### src/rtl/vga_pkg.sv
// vga_pkg: shared 640x480@60 timing constants, frame RAM geometry and fetch FSM states.
//   No ports. Imported by vga_timing_gen and vga_ram_reader.
package vga_pkg;
    localparam int H_VISIBLE = 640;
    localparam int H_FP      = 16;
    localparam int H_SYNC    = 96;
    localparam int H_BP      = 48;
    localparam int H_TOTAL   = H_VISIBLE + H_FP + H_SYNC + H_BP;
    localparam int V_VISIBLE = 480;
    localparam int V_FP      = 10;
    localparam int V_SYNC    = 2;
    localparam int V_BP      = 33;
    localparam int V_TOTAL   = V_VISIBLE + V_FP + V_SYNC + V_BP;
    localparam int LINE_BITS = 320;
    localparam int ROWS      = 240;
    localparam int CNT_W     = 10;
    localparam int ADDR_W    = 8;

    typedef enum logic [1:0] {IDLE, WAIT, LATCH} fetch_state_t;
endpackage

### src/rtl/vga_timing_gen.sv
// vga_timing_gen: free-running VGA hcount/vcount counters with raw (unregistered) sync and enable.
//   clk, rst         : pixel clock, synchronous active-high reset
//   o_hcount/vcount  : current beam position
//   o_hsync/o_vsync  : active-low sync decoded from the counters
//   o_de             : high while the counters are in the visible area
module vga_timing_gen
    import vga_pkg::*;
#(
    parameter int H_VISIBLE = vga_pkg::H_VISIBLE,
    parameter int H_FP      = vga_pkg::H_FP,
    parameter int H_SYNC    = vga_pkg::H_SYNC,
    parameter int H_BP      = vga_pkg::H_BP,
    parameter int V_VISIBLE = vga_pkg::V_VISIBLE,
    parameter int V_FP      = vga_pkg::V_FP,
    parameter int V_SYNC    = vga_pkg::V_SYNC,
    parameter int V_BP      = vga_pkg::V_BP
) (
    input  logic             clk,
    input  logic             rst,
    output logic [CNT_W-1:0] o_hcount,
    output logic [CNT_W-1:0] o_vcount,
    output logic             o_hsync,
    output logic             o_vsync,
    output logic             o_de
);
    localparam logic [CNT_W-1:0] C_H_VIS   = CNT_W'(H_VISIBLE);
    localparam logic [CNT_W-1:0] C_H_LAST  = CNT_W'(H_VISIBLE + H_FP + H_SYNC + H_BP - 1);
    localparam logic [CNT_W-1:0] C_HS_BEG  = CNT_W'(H_VISIBLE + H_FP);
    localparam logic [CNT_W-1:0] C_HS_END  = CNT_W'(H_VISIBLE + H_FP + H_SYNC);
    localparam logic [CNT_W-1:0] C_V_VIS   = CNT_W'(V_VISIBLE);
    localparam logic [CNT_W-1:0] C_V_LAST  = CNT_W'(V_VISIBLE + V_FP + V_SYNC + V_BP - 1);
    localparam logic [CNT_W-1:0] C_VS_BEG  = CNT_W'(V_VISIBLE + V_FP);
    localparam logic [CNT_W-1:0] C_VS_END  = CNT_W'(V_VISIBLE + V_FP + V_SYNC);

    logic [CNT_W-1:0] r_h, r_v;

    always_ff @(posedge clk) begin
        if (rst) begin
            r_h <= '0;
            r_v <= '0;
        end else begin
            r_h <= (r_h == C_H_LAST) ? '0 : r_h + 1'b1;
            if (r_h == C_H_LAST) r_v <= (r_v == C_V_LAST) ? '0 : r_v + 1'b1;
        end
    end

    assign o_hcount = r_h;
    assign o_vcount = r_v;
    assign o_hsync  = !(r_h >= C_HS_BEG && r_h < C_HS_END);
    assign o_vsync  = !(r_v >= C_VS_BEG && r_v < C_VS_END);
    assign o_de     = (r_h < C_H_VIS) && (r_v < C_V_VIS);
endmodule

### src/rtl/vga_ram_reader.sv
// vga_ram_reader: VGA scan-out of a 1bpp frame RAM, each RAM row/bit doubled to 2x2 screen pixels.
//   clk, rst        : pixel clock (also RAM read clock), synchronous active-high reset
//   i_ram_data      : RAM row, bit LINE_BITS-1 is the leftmost pixel
//   o_ram_address   : RAM row address, updated at hcount == H_VISIBLE of the line before use
//   o_ram_clk       : clk passed straight through to the RAM
//   o_hsync/o_vsync : active-low syncs, o_de display enable, o_pixel mono pixel (all registered)
//   Optional: define VGA_RAM_READER_BORDER_EN to force a 1-pixel white frame border.
module vga_ram_reader
    import vga_pkg::*;
#(
    parameter int H_VISIBLE   = vga_pkg::H_VISIBLE,
    parameter int H_FP        = vga_pkg::H_FP,
    parameter int H_SYNC      = vga_pkg::H_SYNC,
    parameter int H_BP        = vga_pkg::H_BP,
    parameter int V_VISIBLE   = vga_pkg::V_VISIBLE,
    parameter int V_FP        = vga_pkg::V_FP,
    parameter int V_SYNC      = vga_pkg::V_SYNC,
    parameter int V_BP        = vga_pkg::V_BP,
    parameter int LINE_BITS   = vga_pkg::LINE_BITS,
    parameter int RAM_LATENCY = 1
) (
    input  logic                 clk,
    input  logic                 rst,
    input  logic [LINE_BITS-1:0] i_ram_data,
    output logic [ADDR_W-1:0]    o_ram_address,
    output logic                 o_ram_clk,
    output logic                 o_hsync,
    output logic                 o_vsync,
    output logic                 o_de,
    output logic                 o_pixel
);
    localparam logic [CNT_W-1:0] C_H_VIS     = CNT_W'(H_VISIBLE);
    localparam logic [CNT_W-1:0] C_H_LAST    = CNT_W'(H_VISIBLE + H_FP + H_SYNC + H_BP - 1);
    localparam logic [CNT_W-1:0] C_V_VIS     = CNT_W'(V_VISIBLE);
    localparam logic [CNT_W-1:0] C_V_LAST    = CNT_W'(V_VISIBLE + V_FP + V_SYNC + V_BP - 1);
    localparam logic [1:0]       C_WAIT_LAST = 2'(RAM_LATENCY - 1);

    logic [CNT_W-1:0]     w_hcount, w_vcount, w_tgt_v;
    logic                 w_hsync, w_vsync, w_de, w_tgt_vis, w_start, w_border;
    fetch_state_t         r_state, w_next;
    logic [1:0]           r_wait;
    logic [LINE_BITS-1:0] r_line, r_shift;

    vga_timing_gen #(
        .H_VISIBLE(H_VISIBLE), .H_FP(H_FP), .H_SYNC(H_SYNC), .H_BP(H_BP),
        .V_VISIBLE(V_VISIBLE), .V_FP(V_FP), .V_SYNC(V_SYNC), .V_BP(V_BP)
    ) u_timing (
        .clk(clk), .rst(rst), .o_hcount(w_hcount), .o_vcount(w_vcount),
        .o_hsync(w_hsync), .o_vsync(w_vsync), .o_de(w_de)
    );

    assign o_ram_clk = clk;
    // The row fetched during this line's hblank is displayed on the next line.
    assign w_tgt_v   = (w_vcount == C_V_LAST) ? '0 : w_vcount + 1'b1;
    assign w_tgt_vis = w_tgt_v < C_V_VIS;
    assign w_start   = (w_hcount == C_H_VIS) && w_tgt_vis;

`ifdef VGA_RAM_READER_BORDER_EN
    localparam logic [CNT_W-1:0] C_H_EDGE = CNT_W'(H_VISIBLE - 1);
    localparam logic [CNT_W-1:0] C_V_EDGE = CNT_W'(V_VISIBLE - 1);
    assign w_border = (w_hcount == '0) || (w_hcount == C_H_EDGE) || (w_vcount == '0) || (w_vcount == C_V_EDGE);
`else
    assign w_border = 1'b0;
`endif

    always_comb begin
        w_next = r_state;
        if (r_state == IDLE && w_start) w_next = WAIT;
        if (r_state == WAIT && r_wait == C_WAIT_LAST) w_next = LATCH;
        if (r_state == LATCH) w_next = IDLE;
    end

    always_ff @(posedge clk) begin
        if (rst) begin
            r_state <= IDLE;
            r_wait  <= '0;
        end else begin
            r_state <= w_next;
            r_wait  <= (r_state == WAIT) ? r_wait + 1'b1 : '0;
        end
    end

    always_ff @(posedge clk) begin
        if (rst) begin
            o_ram_address <= '0;
            r_line        <= '0;
            r_shift       <= '0;
            o_hsync       <= 1'b1;
            o_vsync       <= 1'b1;
            o_de          <= 1'b0;
            o_pixel       <= 1'b0;
        end else begin
            if (w_start) o_ram_address <= ADDR_W'(w_tgt_v >> 1);
            if (r_state == LATCH) r_line <= i_ram_data;
            // Each bit is held for two clocks: shift only after odd hcounts.
            if (w_hcount == C_H_LAST) r_shift <= w_tgt_vis ? r_line : '0;
            else if (w_de && w_hcount[0]) r_shift <= r_shift << 1;
            o_hsync <= w_hsync;
            o_vsync <= w_vsync;
            o_de    <= w_de;
            o_pixel <= w_de && (w_border || r_shift[LINE_BITS-1]);
        end
    end
endmodule

### config.mk
export PLATFORM = ihp-sg13g2
export DESIGN_NAME = vga_ram_reader
export DESIGN_NICKNAME = d
export VERILOG_FILES = /design/src/rtl/vga_pkg.sv /design/src/rtl/vga_timing_gen.sv /design/src/rtl/vga_ram_reader.sv
export SDC_FILE = /design/constraint.sdc
export NUM_CORES = 2
export LEC_CHECK = 0
export ABC_AREA = 0
export BUFFER_PORTS_ARGS = -buffer_cell sg13g2_buf_4
export CORE_MARGIN = 20
export CORE_UTILIZATION = 40
export CTS_CLUSTER_DIAMETER = 150
export CTS_CLUSTER_SIZE = 4
export DETAILED_ROUTE_END_ITERATION = 8
export SYNTH_ARGS = -nofsm -noshare
export SYNTH_HDL_FRONTEND = slang
export SYNTH_SLANG_ARGS = --single-unit
### constraint.sdc
create_clock -name clk -period 2.1 [get_ports clk]
set_clock_uncertainty 0.15 [all_clocks]
set_input_delay 0.21 -clock clk [delete_from_list [all_inputs] [get_ports clk]]
set_output_delay 0.21 -clock clk [all_outputs]
set_load 0.05 [all_outputs]
## After elaboration in Yosys (flattened, before gate mapping)

Cells that the tools add are included.

- Reductions and logical operators: 18
- $add $sub $neg: 3
- Bitwise operators: 1
- Equality and inequality tests: 5
- Order comparisons: 7
- Mux-type cells: 6

Operators with widths:

| kind | number |
|---|---|
| 2-to-1 mux 320 bit | 3 |
| equality test 10 bit (second input constant) | 3 |
| < comparator 10 x 9 -> 1 bit (second input constant) | 3 |
| adder 10 x 1 -> 10 bit (second input constant) | 2 |
| < comparator 10 bit (second input constant) | 2 |
| >= comparator 10 bit (second input constant) | 1 |
| >= comparator 10 x 9 -> 1 bit (second input constant) | 1 |
| 2-to-1 mux 10 bit | 1 |
| logical AND 1 bit | 8 |
| OR reduction 2 bit | 3 |
| logical NOT 2 bit | 2 |
| 2-to-1 mux 2 bit | 2 |
| nonzero test 2 bit | 2 |
| OR reduction 3 bit | 1 |
| adder 2 x 1 -> 2 bit (second input constant) | 1 |
| equality test 2 x 1 -> 1 bit (second input constant) | 1 |
| equality test 2 bit (second input constant) | 1 |
| logical NOT 1 bit | 2 |
| NOT 1 bit | 1 |

- Register bits after elaboration: 676
- Output and inout port bits: 13

## Longest topological paths before layout

- Depth in word-level cells: 7
- Depth in mapped cells: 11
- Mapped depth without buffers: 5

## Modules after synthesis

A second synthesis with hierarchy kept.

- Cells, all modules: 3329
- Area, all modules: 58597.8 um^2

Modules (own cells, without submodules):

| module | sequential area each (um^2) | times used | area an instance (um^2) | cells each |
|---|---|---|---|---|
| vga_ram_reader | 32136.7 | 1 | 56652.8 | 3215 |
| vga_timing_gen | 979.8 | 1 | 1945.0 | 114 |

==> impl_metrics.toml <==
[synthesis]
syn_area_mm2 = 0.0623
synth_seq_cells = 676
syn_avg_cell_area_um2 = 18.1
synth.area.mux_share_pct = 9.58
synth_cells = 3433
synth_xor_area_share_pct = 0.536
yosysWarnings = 1
synth_simple_gate_area_share_pct = 18.4
post_synth_num_cell_types = 34
synth_comb_area_leader = "simple AND/OR/NAND/NOR gates"
synth_compound_area_share_pct = 9.55
synth-seq-area-share_pct = 53.2

[worst_setup_path]
slowest_delay_ns = 0.12
startpoint_type = "clock port"
cp_top_family = "buffers and inverters"
crit_slowest_cell = "buf_16"
critical_path_class = "clk -> out"
rr_endpoint = "r_line[13]"
critical_path_buf_inv_count = 5
crit-reg2reg-launch = "r_state[1]"
critPathMostFrequentCell = "buf_16"
critical_path.endpoint_type = "output pin"
arrival_ns = 1.56
crit_start = "clk"
cp_max_fo = 16
cp.required_ns = 1.74
path_cells = "buf_16 -> buf_16 -> buf_16 -> buf_16 -> buf_4"
reg2reg_depth = 8
r2r_slack_ns = 0.20

[clock_tree]
cts_root_buf = "buf_16"
clock_path_buffers = 4
cts_tree = "done"
cts.htree.levels = 5
cts-buffers-inserted = 219
worstSkewPairLatency_ns = 0.41
clk_pin_slew_worst_paths_ns = 0.02

[routing]
routed-wl-metal4_um = 2300
routed_wl_um = 133000
vias = 28500
route.metal3.wl_um = 55700
vias_per_cell = 5.44
drt-initial-drc-count = 1176
wl_metal2_um = 74700
route.detailed.drc = 0
drtAntennaViolNets = 0
avgRoutedWirePerCell_um = 25.3
dr.pass1.iters = 4

[timing]
final.min_clock_period_ns = 1.92
period_share_pct = 91.2
fin_setup_tns_ns = 0
finalSetupViolCount = 0
rsz0062_at_grt = "false"
max_clock_freq_ghz = 0.526
tightest_slew_ns = 0.334
slew_viol_final = 0
hold_viol_final = 0
drv_fanout = 1
relSlewSlack_pct = 86.7
whs_ns = 0.143
setup_slack_ns = 0.184

[floorplan]
die_h_um = 435
dieArea_mm2 = 0.189
start_util_pct = 40.6
num_io_pins = 335
std_cell_rows = 103
die_w_um = 435
core-area_mm2 = 0.153
n_tap_cell = 0

[power]
peakVddDrop_uv = 8900
power.leakage_nw = 4850
power_mw = 40.3
p_per_area_mw_per_mm2 = 459

[placed_design]
dp_slack_ns = 0.0989
io_buffers = 334
placed_cells = 4675
place_congestion = 0.532
place_area_mm2 = 0.0720
place_hpwl_um = 95800

[outcome]
status = "complete, but fails checks"
violations = "fanout limit"

[flow_run]
maxCapViolations = 0

[global_routing]
grt_max_degree = 17
gr-total-overflow = 0
grt_pass1_wl_um = 207000
grt_pass1_vias = 30300
antenna_found_initial = 0
grtUsageTotal_pct = 9.04

[finish]
final_nets = 5550
area_growth_pct = 41.0
antenna_cells = 0
fin_area_mm2 = 0.0878
register_area_mm2 = 0.0331
layout_commonest_cell = "nand2_1"
layout_common_cells = "nand2_1, dfrbpq_1, tiehi"
instances_no_fill = 5242
fin_util_pct = 57.2
drive_above_1_share_pct = 13.6
multi_input_area_mm2 = 0.0237
nFillCells = 7691

[min_path]
hold_end = "r_line[114]"
hp-start = "r_line[114]"
min_path_type = "reg -> reg"
whs_path_depth = 2
-- cell families (layout without fill, tap and decap cells) --
family	count (synthesis)	count (layout)
AND/OR/NAND/NOR	1384	1384
flip-flops	676	676
AO/OA/AOI/OAI	655	655
buffers and inverters	365	1499
multiplexers	329	329
XOR/XNOR	23	23
other	1	676
-- metal layers --
metal,track usage (%),share of wire [%],vias to the layer above
Metal5,0,0.0098,-
Metal4,0.0948,1.7,5
Metal3,13.9,42,364
Metal2,23.1,56,12700
Metal1,-,-,15400
-- power by group --
group	total [mW]	internal (mW)	switching [mW]
clock network	21.4	15.8	5.60
logic	1.37	0.845	0.525
registers	17.5	17.5	0.00483
total	40.3	34.1	6.13
-- area by class of cell --
type                            count  share of cell area, %
Tie cell                          676                   5.59
Multi-Input combinational cell   2391                   27.0
Sequential cell                   676                   37.7
Clock inverter                      2                 0.0145
Timing Repair Buffer             1258                   17.8
Clock buffer                      234                   11.9
Inverter                            5                 0.0331
-- flip-flops by register name, summed over array words and instances, names as in the netlist --
register / count
o_ram_address: 8
o_pixel: 1
u_timing.o_hcount: 10
u_timing.o_vcount: 10
r_shift: 320
r_wait: 2
r_state: 2
r_line: 320
o_de: 1
o_vsync: 1
o_hsync: 1
-- synthesized netlist by cell type (all sizes together) --
master  count  share of area, %
nor4        7              0.14
a21oi     646               9.4
and2        3             0.044
or4         4             0.093
xor2        8              0.19
dfrbpq    676                53
nor2b       9              0.13
and4        1             0.023
nand2     972                11
nand2b      4             0.076
a22oi       2             0.035
nor2       25              0.30
tiehi       1             0.012
xnor2      15              0.35
nand3       9              0.13
buf       360               8.7
and3        2             0.041
inv         5             0.047
nand4     326               5.7
mux2      329               9.6
nor3       16              0.23
o21ai       7              0.10
or2         2             0.029
or3         2             0.041
nand3b      2             0.041
-- how the worst max path moves through the flow --
stage | end | slack (ns) | cells past startpoint
global placement | r_shift[255] | 0.29 | 9
floorplan | o_ram_clk | 0.53 | 1
CTS | r_shift[263] | 0.04 | 9
global route | r_shift[95] | 0.01 | 10
detailed placement | r_shift[99] | 0.1 | 10
finish | o_ram_clk | 0.18 | 5
-- tightest hold or removal path, delay by kind of cell (launching register included) --
family | cells | cell delay [ns]
AO/OA/AOI/OAI | 1 | 0.05
flip-flops | 1 | 0.17
AND/OR/NAND/NOR | 1 | 0.04
-- repair_timing --
item,in CTS,in global routing
hold buffers,332,0
hold endpoints to repair,322,0
gates resized for setup,0,3
setup endpoints to repair,0,12
setup buffers,0,0
Note: power is estimated with default switching activity, not from simulation.
